File: src/rtl/sort_vis_pkg.sv
// Shared definitions for the bar-sort visualiser: FSM encoding, button
// arbitration and the default timing constants used by the engine and top level.
package sort_vis_pkg;

   localparam int unsigned DEBOUNCE_CYCLES_DEF = 1_000_000;
   localparam int unsigned STEP_PERIOD_DEF     = 100_000_000;
   localparam int unsigned CNT_W_DEF           = 32;

   typedef enum logic [1:0] {
      ST_IDLE  = 2'd0,
      ST_RUN   = 2'd1,
      ST_PAUSE = 2'd2,
      ST_DONE  = 2'd3
   } state_t;

   typedef enum logic [1:0] {
      BTN_NONE,
      BTN_PAUSE,
      BTN_NEXT,
      BTN_PREV
   } btn_sel_t;

   // Simultaneous presses resolve to a single winner: pause > next > prev.
   function automatic btn_sel_t btn_winner(input logic pause_p,
                                           input logic next_p,
                                           input logic prev_p);
      if (pause_p) begin
         return BTN_PAUSE;
      end else if (next_p) begin
         return BTN_NEXT;
      end else if (prev_p) begin
         return BTN_PREV;
      end
      return BTN_NONE;
   endfunction

endpackage

File: src/rtl/btn_debounce.sv
// One push-button conditioner: 2-flop synchroniser, stability counter and a
// single-cycle press pulse on each accepted 0->1 transition.
module btn_debounce
   import sort_vis_pkg::*;
#(
   parameter int unsigned DEBOUNCE_CYCLES = DEBOUNCE_CYCLES_DEF,
   parameter int unsigned CNT_W           = CNT_W_DEF
) (
   input  logic clk,
   input  logic reset,
   input  logic raw_i,
   output logic level_o,
   output logic press_o
);

   localparam logic [CNT_W-1:0] CNT_LAST = CNT_W'(DEBOUNCE_CYCLES - 1);

   logic             sync1_q, sync2_q;
   logic             level_q, level_d;
   logic             press_q, press_d;
   logic [CNT_W-1:0] cnt_q, cnt_d;

   // NOTE: every always_comb output gets a default first so no path leaves it
   // unassigned, which would otherwise infer a latch.
   always_comb begin
      cnt_d   = '0;
      level_d = level_q;
      press_d = 1'b0;
      if (sync2_q != level_q) begin
         if (cnt_q == CNT_LAST) begin
            level_d = sync2_q;
            press_d = sync2_q;
         end else begin
            cnt_d = cnt_q + 1'b1;
         end
      end
   end

   // NOTE: state registers use non-blocking assignments so every flop samples
   // pre-edge values; blocking here would chain the synchroniser into one flop.
   always_ff @(posedge clk or posedge reset) begin
      if (reset) begin
         sync1_q <= 1'b0;
         sync2_q <= 1'b0;
         level_q <= 1'b0;
         press_q <= 1'b0;
         cnt_q   <= '0;
      end else begin
         sync1_q <= raw_i;
         sync2_q <= sync1_q;
         level_q <= level_d;
         press_q <= press_d;
         cnt_q   <= cnt_d;
      end
   end

   assign level_o = level_q;
   assign press_o = press_q;

endmodule

File: src/rtl/sort_step_ctrl.sv
// Run/pause/single-step controller for the sort visualiser: conditions the
// three buttons and emits registered one-cycle step_fwd / step_back strobes.
module sort_step_ctrl
   import sort_vis_pkg::*;
#(
   parameter int unsigned DEBOUNCE_CYCLES = DEBOUNCE_CYCLES_DEF,
   parameter int unsigned STEP_PERIOD     = STEP_PERIOD_DEF,
   parameter int unsigned CNT_W           = CNT_W_DEF
) (
   input  logic       clk,
   input  logic       reset,
   input  logic       enable,
   input  logic       btn_pause,
   input  logic       btn_next,
   input  logic       btn_prev,
   input  logic       sort_done,
   output logic       step_fwd,
   output logic       step_back,
   output logic       paused,
   output logic [1:0] state
);

   localparam logic [CNT_W-1:0] TIMER_LAST = CNT_W'(STEP_PERIOD - 1);

   logic [2:0]       unused_levels;
   logic             press_pause, press_next, press_prev;
   btn_sel_t         winner;

   state_t           state_q, state_d;
   logic [CNT_W-1:0] timer_q, timer_d;
   logic             fwd_q, fwd_d;
   logic             back_q, back_d;

   btn_debounce #(.DEBOUNCE_CYCLES(DEBOUNCE_CYCLES), .CNT_W(CNT_W)) u_db_pause (
      .clk     (clk),
      .reset   (reset),
      .raw_i   (btn_pause),
      .level_o (unused_levels[0]),
      .press_o (press_pause)
   );

   btn_debounce #(.DEBOUNCE_CYCLES(DEBOUNCE_CYCLES), .CNT_W(CNT_W)) u_db_next (
      .clk     (clk),
      .reset   (reset),
      .raw_i   (btn_next),
      .level_o (unused_levels[1]),
      .press_o (press_next)
   );

   btn_debounce #(.DEBOUNCE_CYCLES(DEBOUNCE_CYCLES), .CNT_W(CNT_W)) u_db_prev (
      .clk     (clk),
      .reset   (reset),
      .raw_i   (btn_prev),
      .level_o (unused_levels[2]),
      .press_o (press_prev)
   );

   assign winner = btn_winner(press_pause, press_next, press_prev);

   always_comb begin
      state_d = state_q;
      timer_d = timer_q;
      fwd_d   = 1'b0;
      back_d  = 1'b0;
      if (!enable) begin
         state_d = ST_IDLE;
         timer_d = '0;
      end else begin
         unique case (state_q)
            ST_IDLE: begin
               timer_d = '0;
               state_d = sort_done ? ST_DONE : ST_RUN;
            end
            ST_RUN: begin
               if (sort_done) begin
                  state_d = ST_DONE;
                  timer_d = '0;
               end else if (winner == BTN_PAUSE) begin
                  state_d = ST_PAUSE;
                  timer_d = '0;
               end else if (timer_q == TIMER_LAST) begin
                  fwd_d   = 1'b1;
                  timer_d = '0;
               end else begin
                  timer_d = timer_q + 1'b1;
               end
            end
            ST_PAUSE: begin
               timer_d = '0;
               if (sort_done) begin
                  state_d = ST_DONE;
               end else begin
                  unique case (winner)
                     BTN_PAUSE: state_d = ST_RUN;
                     BTN_NEXT:  fwd_d   = 1'b1;
                     BTN_PREV:  back_d  = 1'b1;
                     default:   ;
                  endcase
               end
            end
            ST_DONE: begin
               // Only an undo leaves DONE; a winning pause/next press is dropped.
               timer_d = '0;
               if (winner == BTN_PREV) begin
                  back_d  = 1'b1;
                  state_d = ST_PAUSE;
               end
            end
            default: begin
               state_d = ST_IDLE;
               timer_d = '0;
            end
         endcase
      end
   end

   always_ff @(posedge clk or posedge reset) begin
      if (reset) begin
         state_q <= ST_IDLE;
         timer_q <= '0;
         fwd_q   <= 1'b0;
         back_q  <= 1'b0;
      end else begin
         state_q <= state_d;
         timer_q <= timer_d;
         fwd_q   <= fwd_d;
         back_q  <= back_d;
      end
   end

   assign step_fwd  = fwd_q;
   assign step_back = back_q;
   assign paused    = (state_q == ST_PAUSE);
   assign state     = state_q;

endmodule

File: config.mk
export PLATFORM = ihp-sg13g2
export DESIGN_NAME = sort_step_ctrl
export DESIGN_NICKNAME = d
export VERILOG_FILES = /design/src/rtl/sort_vis_pkg.sv /design/src/rtl/btn_debounce.sv /design/src/rtl/sort_step_ctrl.sv
export SDC_FILE = /design/constraint.sdc
export NUM_CORES = 1
export LEC_CHECK = 0
export BUFFER_PORTS_ARGS = -buffer_cell sg13g2_buf_2
export CORE_MARGIN = 25
export CORE_UTILIZATION = 50
export DETAILED_ROUTE_END_ITERATION = 16
export PLACE_DENSITY = 0.75
export SYNTH_ARGS = -nofsm -noshare
export SYNTH_HDL_FRONTEND = slang
export SYNTH_HIERARCHICAL = 1
export SYNTH_SLANG_ARGS = --single-unit
export TNS_END_PERCENT = 50
File: constraint.sdc
create_clock -name clk -period 1.7 [get_ports clk]
set_input_delay 0.34 -clock clk [delete_from_list [all_inputs] [get_ports clk]]
set_output_delay 0.34 -clock clk [all_outputs]
set_load 0.01 [all_outputs]
==> results of run 1 <==
-- synthesized netlist by cell type --
| master | n |
|---|---|
| sg13g2_and2_1 | 8 |
| sg13g2_and3_1 | 13 |
| sg13g2_buf_8 | 1 |
| sg13g2_and4_1 | 17 |
| sg13g2_dfrbpq_1 | 144 |
| sg13g2_a21oi_1 | 17 |
| sg13g2_nor2_1 | 139 |
| sg13g2_nor4_2 | 7 |
| sg13g2_inv_1 | 29 |
| sg13g2_mux2_1 | 5 |
| sg13g2_nand2_2 | 3 |
| sg13g2_nand2b_1 | 3 |
| sg13g2_or2_1 | 1 |
| sg13g2_nor4_1 | 15 |
| sg13g2_nand4_1 | 47 |
| sg13g2_nand3b_1 | 3 |
| sg13g2_nand3_1 | 38 |
| sg13g2_or3_1 | 14 |
| sg13g2_or4_2 | 1 |
| sg13g2_o21ai_1 | 13 |
| sg13g2_a21o_1 | 4 |
| sg13g2_nor3_1 | 17 |
| sg13g2_xnor2_1 | 45 |
| sg13g2_buf_2 | 1 |
| sg13g2_buf_1 | 14 |
| sg13g2_xor2_1 | 67 |
| sg13g2_nor2b_1 | 1 |
| sg13g2_nand2_1 | 44 |
-- flip-flops by register name, indices dropped and copies added (netlist names), 2 cells and up --
| name | flops |
|---|---|
| state | 2 |
| u_db_next/cnt_q | 32 |
| u_db_prev/cnt_q | 32 |
| u_db_pause/cnt_q | 32 |
| timer_q | 32 |
-- final cells by class --
| class | count | area share (%) |
|---|---|---|
| clock inverter | 16 | 0.593 |
| multi-input combinational | 522 | 37.4 |
| clock buffer | 49 | 10.2 |
| sequential | 144 | 48.0 |
| timing repair buffer | 52 | 2.72 |
| inverter | 29 | 1.07 |
-- critical path: stages (launching register included) --
cell             delay, ns
sg13g2_dfrbpq_1       0.23
sg13g2_nand4_1        0.35
sg13g2_nor4_2         0.39
sg13g2_nand2_2        0.20
sg13g2_or3_1          0.17
sg13g2_a21oi_1        0.07
-- through the flow --
stage,hold WS [ns],power (mW),worst slack (ns)
2_1_floorplan,0.184,4.74,0.455
4_1_cts,0.0448,8.82,0.176
3_3_place_gp,0.185,4.79,0.293
5_1_grt,0.0308,9.00,0.00402
6_report,0.0647,8.77,0.157
3_5_place_dp,0.186,4.80,0.215
-- where the power goes --
group	internal (mW)	total (mW)	switching, mW
registers	4.61	4.63	0.0206
clock network	2.81	4.01	1.20
logic	0.0374	0.125	0.0873
-- layer usage --
layer	up-vias	part of all wire [%]
Metal1	2752	-
Metal2	2432	59
Metal3	107	39
Metal4	0	2.1
Metal5	-	0
-- kinds of logic after synthesis --
family / count (synthesis)
and+or+nand+nor: 371
xor gates and xnor gates: 112
muxes: 5
DFF: 144
buffers and inverters: 45
AOI/OAI and AO/OA: 34
-- final timing paths --
check / startpoint / to / slack [ns] / depth (start not counted)
max: u_db_next/cnt_q[1] / u_db_next/cnt_q[23] / 0.16 / 5
min: btn_next / u_db_next/sync1_q / 0.06 / 1
max reg2reg: u_db_next/cnt_q[1] / u_db_next/cnt_q[23] / 0.16 / 5
min reg2reg: u_db_next/sync1_q / u_db_next/sync2_q / 0.19 / 0
max in group asynchronous: reset / u_db_next/cnt_q[3] / 0.85 / 4
min in group asynchronous: reset / u_db_prev/sync1_q / 0.26 / 2
-- cell usage in the layout, fill, tap and decap left out, types with 5 or more instances in the layout --
cell,count
sg13g2_nor4_2,7
sg13g2_and2_1,8
sg13g2_nand2_1,44
sg13g2_buf_8,33
sg13g2_and4_1,17
sg13g2_buf_1,40
sg13g2_buf_2,12
sg13g2_nand3_1,38
sg13g2_and3_1,13
sg13g2_nor4_1,15
sg13g2_nand4_1,47
sg13g2_nor2_1,139
sg13g2_buf_16,16
sg13g2_mux2_1,5
sg13g2_o21ai_1,13
sg13g2_or3_1,14
sg13g2_inv_1,45
sg13g2_a21oi_1,17
sg13g2_nor3_1,17
sg13g2_dfrbpq_1,144
sg13g2_xor2_1,67
sg13g2_xnor2_1,45
==> reports/summary.txt, run 1 <==
===============================================================================
Result of the run                                                  complete, but fails checks
Violations in the final reports                                    fanout limit
GRT Total Usage                                                           6.06%
Net count after synthesis                                                   718
Time the worst path needs with I/O delays and setup                     1.54 ns
Proportion of synthesized chip area in sequential cells                   55.0%
Netlist cell types                                                           28
Power density normalized to cell area                                597 nW/µm²
Clock H-tree levels                                                           5
Type of destination of the critical path                                   flop
Post-synthesis register bit count                                           144
Sequential Area                                                        7050 µm²
Normalized max-slew margin                                                84.6%
Fill cells                                                                 1282
Largest net degree at the start of global routing                            17
Clock tree from TritonCTS                                                 built
Metal3 usage                                                              8.70%
Total clock buffers created by CTS                                           49
Worst endpoint required time                                            1.93 ns
I/O Pins                                                                     12
Number of buffers added on ports                                             11
CP max FO                                                                     7
Number of nets with antenna violations after routing                          0
Initial antenna violation count                                               0
Wire length on Metal3                                                   7690 µm
Wire length per cell after detailed routing                             24.3 µm
End-of-flow core utilization                                              58.1%
Final weighted congestion of routability-driven global placement          0.443
Unrepaired setup endpoints after global routing                              no
Post-synthesis instance area                                          12800 µm²
Global routing's busiest layer                                           Metal2
Placed Area                                                           13100 µm²
Max-fanout violation count                                                    1
Actual transition at the worst max-transition pin                      0.387 ns
Combined area of the multi-input logic cells                           5490 µm²
Height of the die                                                        210 µm
Type of element launching the critical path                                flop
Post-synthesis instance total                                               711
Ratio of cells with drive above 1 in the final layout                     8.87%
Final Instance Count excl. Fillers                                          812
Initial DRC count                                                           279
Type of the worst min-delay path                                   primary input to flop
Clock sink count                                                            144
Area added between synthesis and finish                                   14.5%
Main combinational cell family by area after synthesis             simple AND/OR/NAND/NOR gates
Final-layout setup total negative slack                                    0 ns
Number of standard-cell rows in the floorplan                                42
Detailed-route vias per instance                                           6.52
Type of the setup path with the least slack                        flop to flop
Detailed Routing Iterations Pass 1                                            4
Yosys warnings                                                                6
Final number of hold-violating endpoints                                      0
Via count of the first global-routing pass                                 5393
Metal4 wirelength from detailed routing                                  408 µm
Compound-Gate Fraction of Synth Area                                      2.52%
Number of tap cells inserted                                                  0
Crit path arrival time                                                  1.78 ns
Proportion of synthesized area in mux cells                              0.707%
Number of buffers added to fix hold violations after cts                      0
Initial Util                                                              50.7%
Clock Tree Root                                                    sg13g2_buf_8
Reg clk slew, reported paths                                            0.03 ns
Post-cts repair resize count                                                  0
Number of nets in the layout                                                805
Synthesized-area fraction occupied by and/or/nand/nor cells               26.9%
Worst clock skew on the final layout                                 0.00548 ns
Clk Latency, worst-skew pair                                            0.37 ns
Inst Count DP                                                               747
Grt Metal2 use                                                            16.4%
Biggest area contributors in the synthesized netlist               sg13g2_dfrbpq_1 (55%), sg13g2_nor2_1 (7.9%), sg13g2_xor2_1 (7.6%), sg13g2_xnor2_1 (5.1%), sg13g2_nand4_1 (4.0%)
Endpoints failing setup                                                       0
Global-route Metal4 utilization                                              0%
Routed Wire Length                                                     19700 µm
Max-slew violations                                                           0
Die outline width                                                        210 µm
Global-route wire length before repair                                 32900 µm
IR Drop Worst-Case VDD                                                  6400 µV
Cell type with the largest total area after synthesis              sg13g2_dfrbpq_1
Total leakage power                                                      753 nW
Mean area per synthesized cell                                         18.1 µm²
Core Area                                                             25300 µm²
Placed wire-length estimate after detailed placement                   14000 µm
Max Buffers Root-to-Sink                                                      3
Total number of vias                                                       5291
Total non-filler cell area in the finished layout                     14700 µm²
Xor/xnor share of the synthesized area                                    12.7%
Die area                                                              44200 µm²
Number of maximum-capacitance constraint violations                           0
Detailed-routing wirelength on Metal2                                  11600 µm
Final global-route overflow total                                             0
Number of diodes                                                              0
Ratio of final minimum period to clock period                             90.8%
Top achievable clock speed                                              648 MHz
Number of DRC violations after detailed routing                               0
Area share of the largest cell type after synthesis                       55.0%
Post-CTS Setup Inserts                                                        0
===============================================================================
Power figures use the tool's default switching activity.
==> run 2: changes to the inputs <==
ABC_AREA = 1   (was unset)
PLACE_DENSITY = 0.76   (was 0.75)
==> run 2 against run 1 <==
Net effect:
- the run ends with fanout limit, setup timing unresolved
- power is 1.1% higher
- fmax is 25% lower
- critical path depth grew 8
- critical endpoint is now timer_q[31]
==> reports/summary.txt, run 2 <==
===============================================================================
Netlist cell types                                                           21
R2R depth                                                                    13
Initial antenna violation count                                               0
Number of buffers added on ports                                             11
Mean area per synthesized cell                                         15.8 µm²
Net count after synthesis                                                   767
Violations in the final reports                                    fanout limit, setup timing
Type of the setup path with the least slack                        flop to flop
Initial DRC count                                                           292
Number of DRC violations after detailed routing                               0
Time the worst path needs with I/O delays and setup                     2.06 ns
Max-slew violations                                                           0
Post-synthesis instance area                                          12000 µm²
Biggest area contributors in the synthesized netlist               sg13g2_dfrbpq_1 (59%), sg13g2_nor2_1 (11%), sg13g2_nor3_1 (9.3%), sg13g2_inv_1 (6.0%), sg13g2_nand2_1 (3.6%)
Setup ws final                                                        -0.358 ns
Core Area                                                             23300 µm²
Area share of the largest cell type after synthesis                       58.8%
Number of nets with antenna violations after routing                          0
Worst endpoint required time                                            1.95 ns
Clock tree from TritonCTS                                                 built
Highest-count cells in the layout ignoring fill and taps           sg13g2_nor2_1 (148), sg13g2_buf_1 (142), sg13g2_dfrbpq_1 (136)
Minimum hold slack                                                    0.0641 ns
Via count of the first global-routing pass                                 5646
Height of the die                                                        205 µm
Endpoints failing setup                                                      33
Final number of hold-violating endpoints                                      0
Initial Util                                                              51.5%
Actual transition at the worst max-transition pin                      0.315 ns
IR Drop Worst-Case VDD                                                 19500 µV
Routed Wire Length                                                     20200 µm
Number of buffers added to fix hold violations after cts                      0
Leading cell types by count after synthesis                        sg13g2_nor2_1 (177), sg13g2_dfrbpq_1 (144), sg13g2_inv_1 (133)
Critical path's slowest cell                                       sg13g2_nand4_1
Max Buffers Root-to-Sink                                                      3
Number of nets in the layout                                                994
Unrepaired setup endpoints after global routing                             yes
Post-synthesis instance total                                               760
Power density normalized to cell area                                576 nW/µm²
Number of standard-cell rows in the floorplan                                40
Final global-route overflow total                                             0
Commonest non-fill, non-tap cell in the layout                     sg13g2_nor2_1
Placed wire-length estimate after detailed placement                   12600 µm
Crit path arrival time                                                  2.30 ns
Die outline width                                                        205 µm
Clock Tree Root                                                    sg13g2_buf_8
Cell type with the largest total area after synthesis              sg13g2_dfrbpq_1
Type of destination of the critical path                                   flop
Pre-CTS setup slack                                                   -0.232 ns
Type of the worst min-delay path                                   primary input to flop
Final weighted congestion of routability-driven global placement          0.461
Reg clk slew, reported paths                                            0.02 ns
Max-fanout violation count                                                    1
Total clock buffers created by CTS                                           49
Detailed-route vias per instance                                           5.66
Area added between synthesis and finish                                   28.2%
Ratio of cells with drive above 1 in the final layout                     22.9%
Number of maximum-capacitance constraint violations                           0
Yosys warnings                                                                6
Normalized max-slew margin                                                87.4%
Type of element launching the critical path                                flop
Clock sink count                                                            144
Number of instances on the worst hold path                                    1
Cell with the most instances after synthesis                       sg13g2_nor2_1
Proportion of synthesized chip area in sequential cells                   58.8%
Cell seen most often among critical-path stages                    sg13g2_nor3_2
Largest net degree at the start of global routing                            17
Post-synthesis register bit count                                           144
Top achievable clock speed                                              486 MHz
Cell Chain, Critical Path                                          nand3_1, nor3_2, nand4_1, nor3_2, nand4_1, nor3_2, nand4_1, nor3_2, nand4_1, nor3_2, nand3_1, nand2b_2, nor2b_2
Ratio of final minimum period to clock period                              121%
Total number of vias                                                       5665
Top flip-flop cell by instance count after synthesis               sg13g2_dfrbpq_1
Result of the run                                                  complete, but fails checks
Detailed Routing Iterations Pass 1                                            5
Clock H-tree levels                                                           5
Clk Latency, worst-skew pair                                            0.37 ns
Worst clock skew on the final layout                                 0.00780 ns
Largest stage delay, worst path                                         0.21 ns
I/O Pins                                                                     12
Total leakage power                                                      598 nW
Global-route wire length before repair                                 32300 µm
Number of diodes                                                              0
GRT Total Usage                                                           6.29%
Die area                                                              42000 µm²
Wire length per cell after detailed routing                             20.2 µm
CP max FO                                                                     3
Number of tap cells inserted                                                  0
===============================================================================
[run 2: power breakdown]
part | total (mW) | internal, mW | switching (mW)
clock network | 4.03 | 2.81 | 1.22
registers | 4.65 | 4.63 | 0.0185
logic | 0.188 | 0.0573 | 0.131
total | 8.87 | 7.50 | 1.37
[run 2: worst max-delay path, delay by kind of cell, from the launching register on]
kind	cells	cell delay, ns
simple gates	13	1.77
flops	1	0.18
[run 2: per-stage QoR]
stage	TNS (ns)	std cells	power [mW]	area, µm²	utilization (%)
finish	-5.87	1001	8.87	15400	66.1
global route	-15.31	1001	9.10	15400	66.1
global placement	-0.644	880	4.85	12900	55.4
detailed placement	-2.68	880	4.85	12900	55.4
CTS	-3.47	986	8.88	14900	64.1
floorplan	-4.11	760	4.77	12000	-
[run 2: logic make-up after synthesis]
family / count (synthesis) / share of synthesized area, %
flip-flops: 144 / 58.8
buffers and inverters: 141 / 6.51
XOR/XNOR: 3 / 0.363
AND/OR/NAND/NOR: 460 / 33.5
AO/OA/AOI/OAI: 12 / 0.907
[run 2: metal layers]
layer	GRT usage, %	vias up	wire length (µm)
Metal5	0	-	0
Metal4	0.294	0	947
Metal3	9.25	139	7900
Metal2	16.5	2485	11300
Metal1	-	3041	-
[run 2: path summary, 6_finish.rpt]
kind	slack [ns]	to	startpoint
max in group asynchronous	0.89	u_db_pause/sync2_q	reset
min in group asynchronous	0.34	u_db_pause/cnt_q[0]	reset
worst min register to register	0.19	u_db_prev/sync2_q	u_db_prev/sync1_q
worst max register to register	-0.36	timer_q[31]	timer_q[0]
worst min-delay path	0.06	u_db_prev/sync1_q	btn_prev
worst max-delay path	-0.36	timer_q[31]	timer_q[0]
[run 2: area by class of cell]
class	instances	area [µm²]
multi-input combinational	475	4550
clock buffer	49	1500
fill	1094	7900
timing repair buffer	184	1430
sequential	144	7070
inverter	133	766
clock inverter	16	87.1
[run 2: repair_timing]
item,CTS,global route
setup buffers,43,36
cloned,0,0
pin swaps,4,30
setup endpoints to repair,34,67
gates resized for setup,41,88
==> run 3: changes to the inputs <==
CORE_MARGIN = unset   (was 25)
==> run 3 against run 2 <==
Net effect:
- critical path type unchanged
- clock skew decreased by 0.0023 ns
- highest routed layer unchanged
- largest power group unchanged
- non-clock buffer count decreased by 1
- clock power about the same
- largest cell class unchanged
- the flow still finishes with violations (fanout limit, setup timing)
==> reports/summary.txt, run 3 (synthesized netlist as in run 2, its figures left out) <==
===============================================================================
Placed wire-length estimate after detailed placement                   12500 µm
Final global-route overflow total                                             0
Highest-count cells in the layout ignoring fill and taps           sg13g2_buf_1 (147), sg13g2_nor2_1 (144), sg13g2_dfrbpq_1 (136)
Number of buffers added on ports                                             11
Normalized max-slew margin                                                90.0%
Violations in the final reports                                    fanout limit, setup timing
Final number of hold-violating endpoints                                      0
Origin of the worst setup path                                       timer_q[2]
Power density normalized to cell area                                576 nW/µm²
Crit path arrival time                                                  2.19 ns
Final Instance Count excl. Fillers                                         1000
Area added between synthesis and finish                                   28.3%
Number of standard-cell rows in the floorplan                                40
CP max FO                                                                     3
Number of nets in the layout                                                993
Actual transition at the worst max-transition pin                      0.251 ns
Clock tree from TritonCTS                                                 built
Crit Reg-Reg Endpoint                                               timer_q[31]
Total non-filler cell area in the finished layout                     15400 µm²
Top achievable clock speed                                              518 MHz
Number of DRC violations after detailed routing                               0
Initial antenna violation count                                               0
Total number of vias                                                       5550
Total leakage power                                                      593 nW
Type of the worst min-delay path                                   primary input to flop
Largest net degree at the start of global routing                            17
Number of buffers added to fix hold violations after cts                      0
Endpoints failing setup                                                      32
Detailed-route vias per instance                                           5.55
IR Drop Worst-Case VDD                                                 13900 µV
Clock sink count                                                            144
Worst endpoint required time                                            1.96 ns
Inst Count DP                                                               886
Placed Area                                                           13000 µm²
Startpoint of the most critical register-to-register path            timer_q[2]
Wire length per cell after detailed routing                             19.3 µm
Die area                                                              36100 µm²
Worst setup slack for register-to-register paths                       -0.23 ns
Result of the run                                                  complete, but fails checks
PnR Total Power                                                         8.87 mW
Clock Tree Root                                                    sg13g2_buf_8
Core Area                                                             23400 µm²
Via count of the first global-routing pass                                 5659
Critical path destination                                           timer_q[31]
Number of maximum-capacitance constraint violations                           0
Number of tap cells inserted                                                  0
Final weighted congestion of routability-driven global placement          0.448
Worst clock skew on the final layout                                 0.00554 ns
Die outline width                                                        190 µm
Height of the die                                                        190 µm
Ratio of final minimum period to clock period                              114%
Final-layout setup total negative slack                                -3.77 ns
Total clock buffers created by CTS                                           49
Initial Util                                                              51.4%
Type of destination of the critical path                                   flop
Ratio of cells with drive above 1 in the final layout                     22.4%
Setup ws final                                                        -0.230 ns
Commonest non-fill, non-tap cell in the layout                     sg13g2_buf_1
Detailed Routing Iterations Pass 1                                            4
Max-fanout violation count                                                    1
R2R depth                                                                    14
Clk Latency, worst-skew pair                                            0.37 ns
Time the worst path needs with I/O delays and setup                     1.93 ns
Reg clk slew, reported paths                                            0.03 ns
I/O Pins                                                                     12
Initial DRC count                                                           262
Type of element launching the critical path                                flop
Max-slew violations                                                           0
Clock H-tree levels                                                           5
GRT Total Usage                                                           7.45%
Routed Wire Length                                                     19300 µm
Min-Delay Startpoint                                                   btn_next
Number of nets with antenna violations after routing                          0
Type of the setup path with the least slack                        flop to flop
Number of diodes                                                              0
Unrepaired setup endpoints after global routing                             yes
Max Buffers Root-to-Sink                                                      3
Global-route wire length before repair                                 32400 µm
Pre-CTS setup slack                                                   -0.162 ns
===============================================================================
## run 3: area by class of cell
cell class              instances  area, µm²
clock buffers                  49       1500
clock inverters                16       87.1
fillers                      1132       7970
inverters                     133        762
multi-input cells             475       4550
flip-flops and latches        144       7070
repair buffers                183       1430
## run 3: where the power goes
part           switching (mW)  internal [mW]
logic                   0.126         0.0532
registers              0.0181           4.63
clock network            1.22           2.82
## run 3: metrics by stage
step / utilization (%) / hold WS (ns)
2_1_floorplan: - / 0.184
3_3_place_gp: 55.5 / 0.184
3_5_place_dp: 55.5 / 0.184
4_1_cts: 64.1 / 0.0358
5_1_grt: 65.9 / 0.0148
6_report: 65.9 / 0.0569
## run 3: worst min path at each step
stage | depth (start not counted) | slack (ns) | end
4_1_cts | 1 | 0.04 | u_db_next/sync1_q
6_report | 1 | 0.06 | u_db_next/sync1_q
3_3_place_gp | 0 | 0.18 | u_db_next/sync2_q
2_1_floorplan | 0 | 0.18 | u_db_next/sync2_q
5_1_grt | 1 | 0.01 | u_db_next/sync1_q
3_5_place_dp | 0 | 0.18 | u_db_next/sync2_q
## run 3: worst max-delay path, cell delays in order, from the launching register on
cell and delay (ns):
sg13g2_dfrbpq_1 0.18, sg13g2_nand3_1 0.11, sg13g2_nor3_2 0.11, sg13g2_nand4_1 0.18, sg13g2_nor3_2 0.11, sg13g2_nand4_1 0.17, sg13g2_nor3_2 0.11, sg13g2_nand4_1 0.17
sg13g2_nor3_2 0.11, sg13g2_nand4_1 0.15, sg13g2_nor3_2 0.13, sg13g2_buf_1 0.10, sg13g2_nand4_1 0.09, sg13g2_nand2_1 0.07, sg13g2_nor2b_2 0.03
## run 3: layer usage
layer / up-vias / global-route usage, % / part of all wire, % / wire length, µm
Metal5: - / 0 / 0 / 0
Metal4: 0 / 0 / 2.5 / 491
Metal3: 92 / 11.1 / 40 / 7680
Metal2: 2424 / 19.7 / 58 / 11100
Metal1: 3034 / - / - / -
## run 3: repair_timing
item / CTS / global route
setup endpoints to repair: 38 / 66
setup buffers: 38 / 25
pin swaps: 6 / 27
resized for setup: 40 / 86
endpoints found under the hold margin: 0 / 0
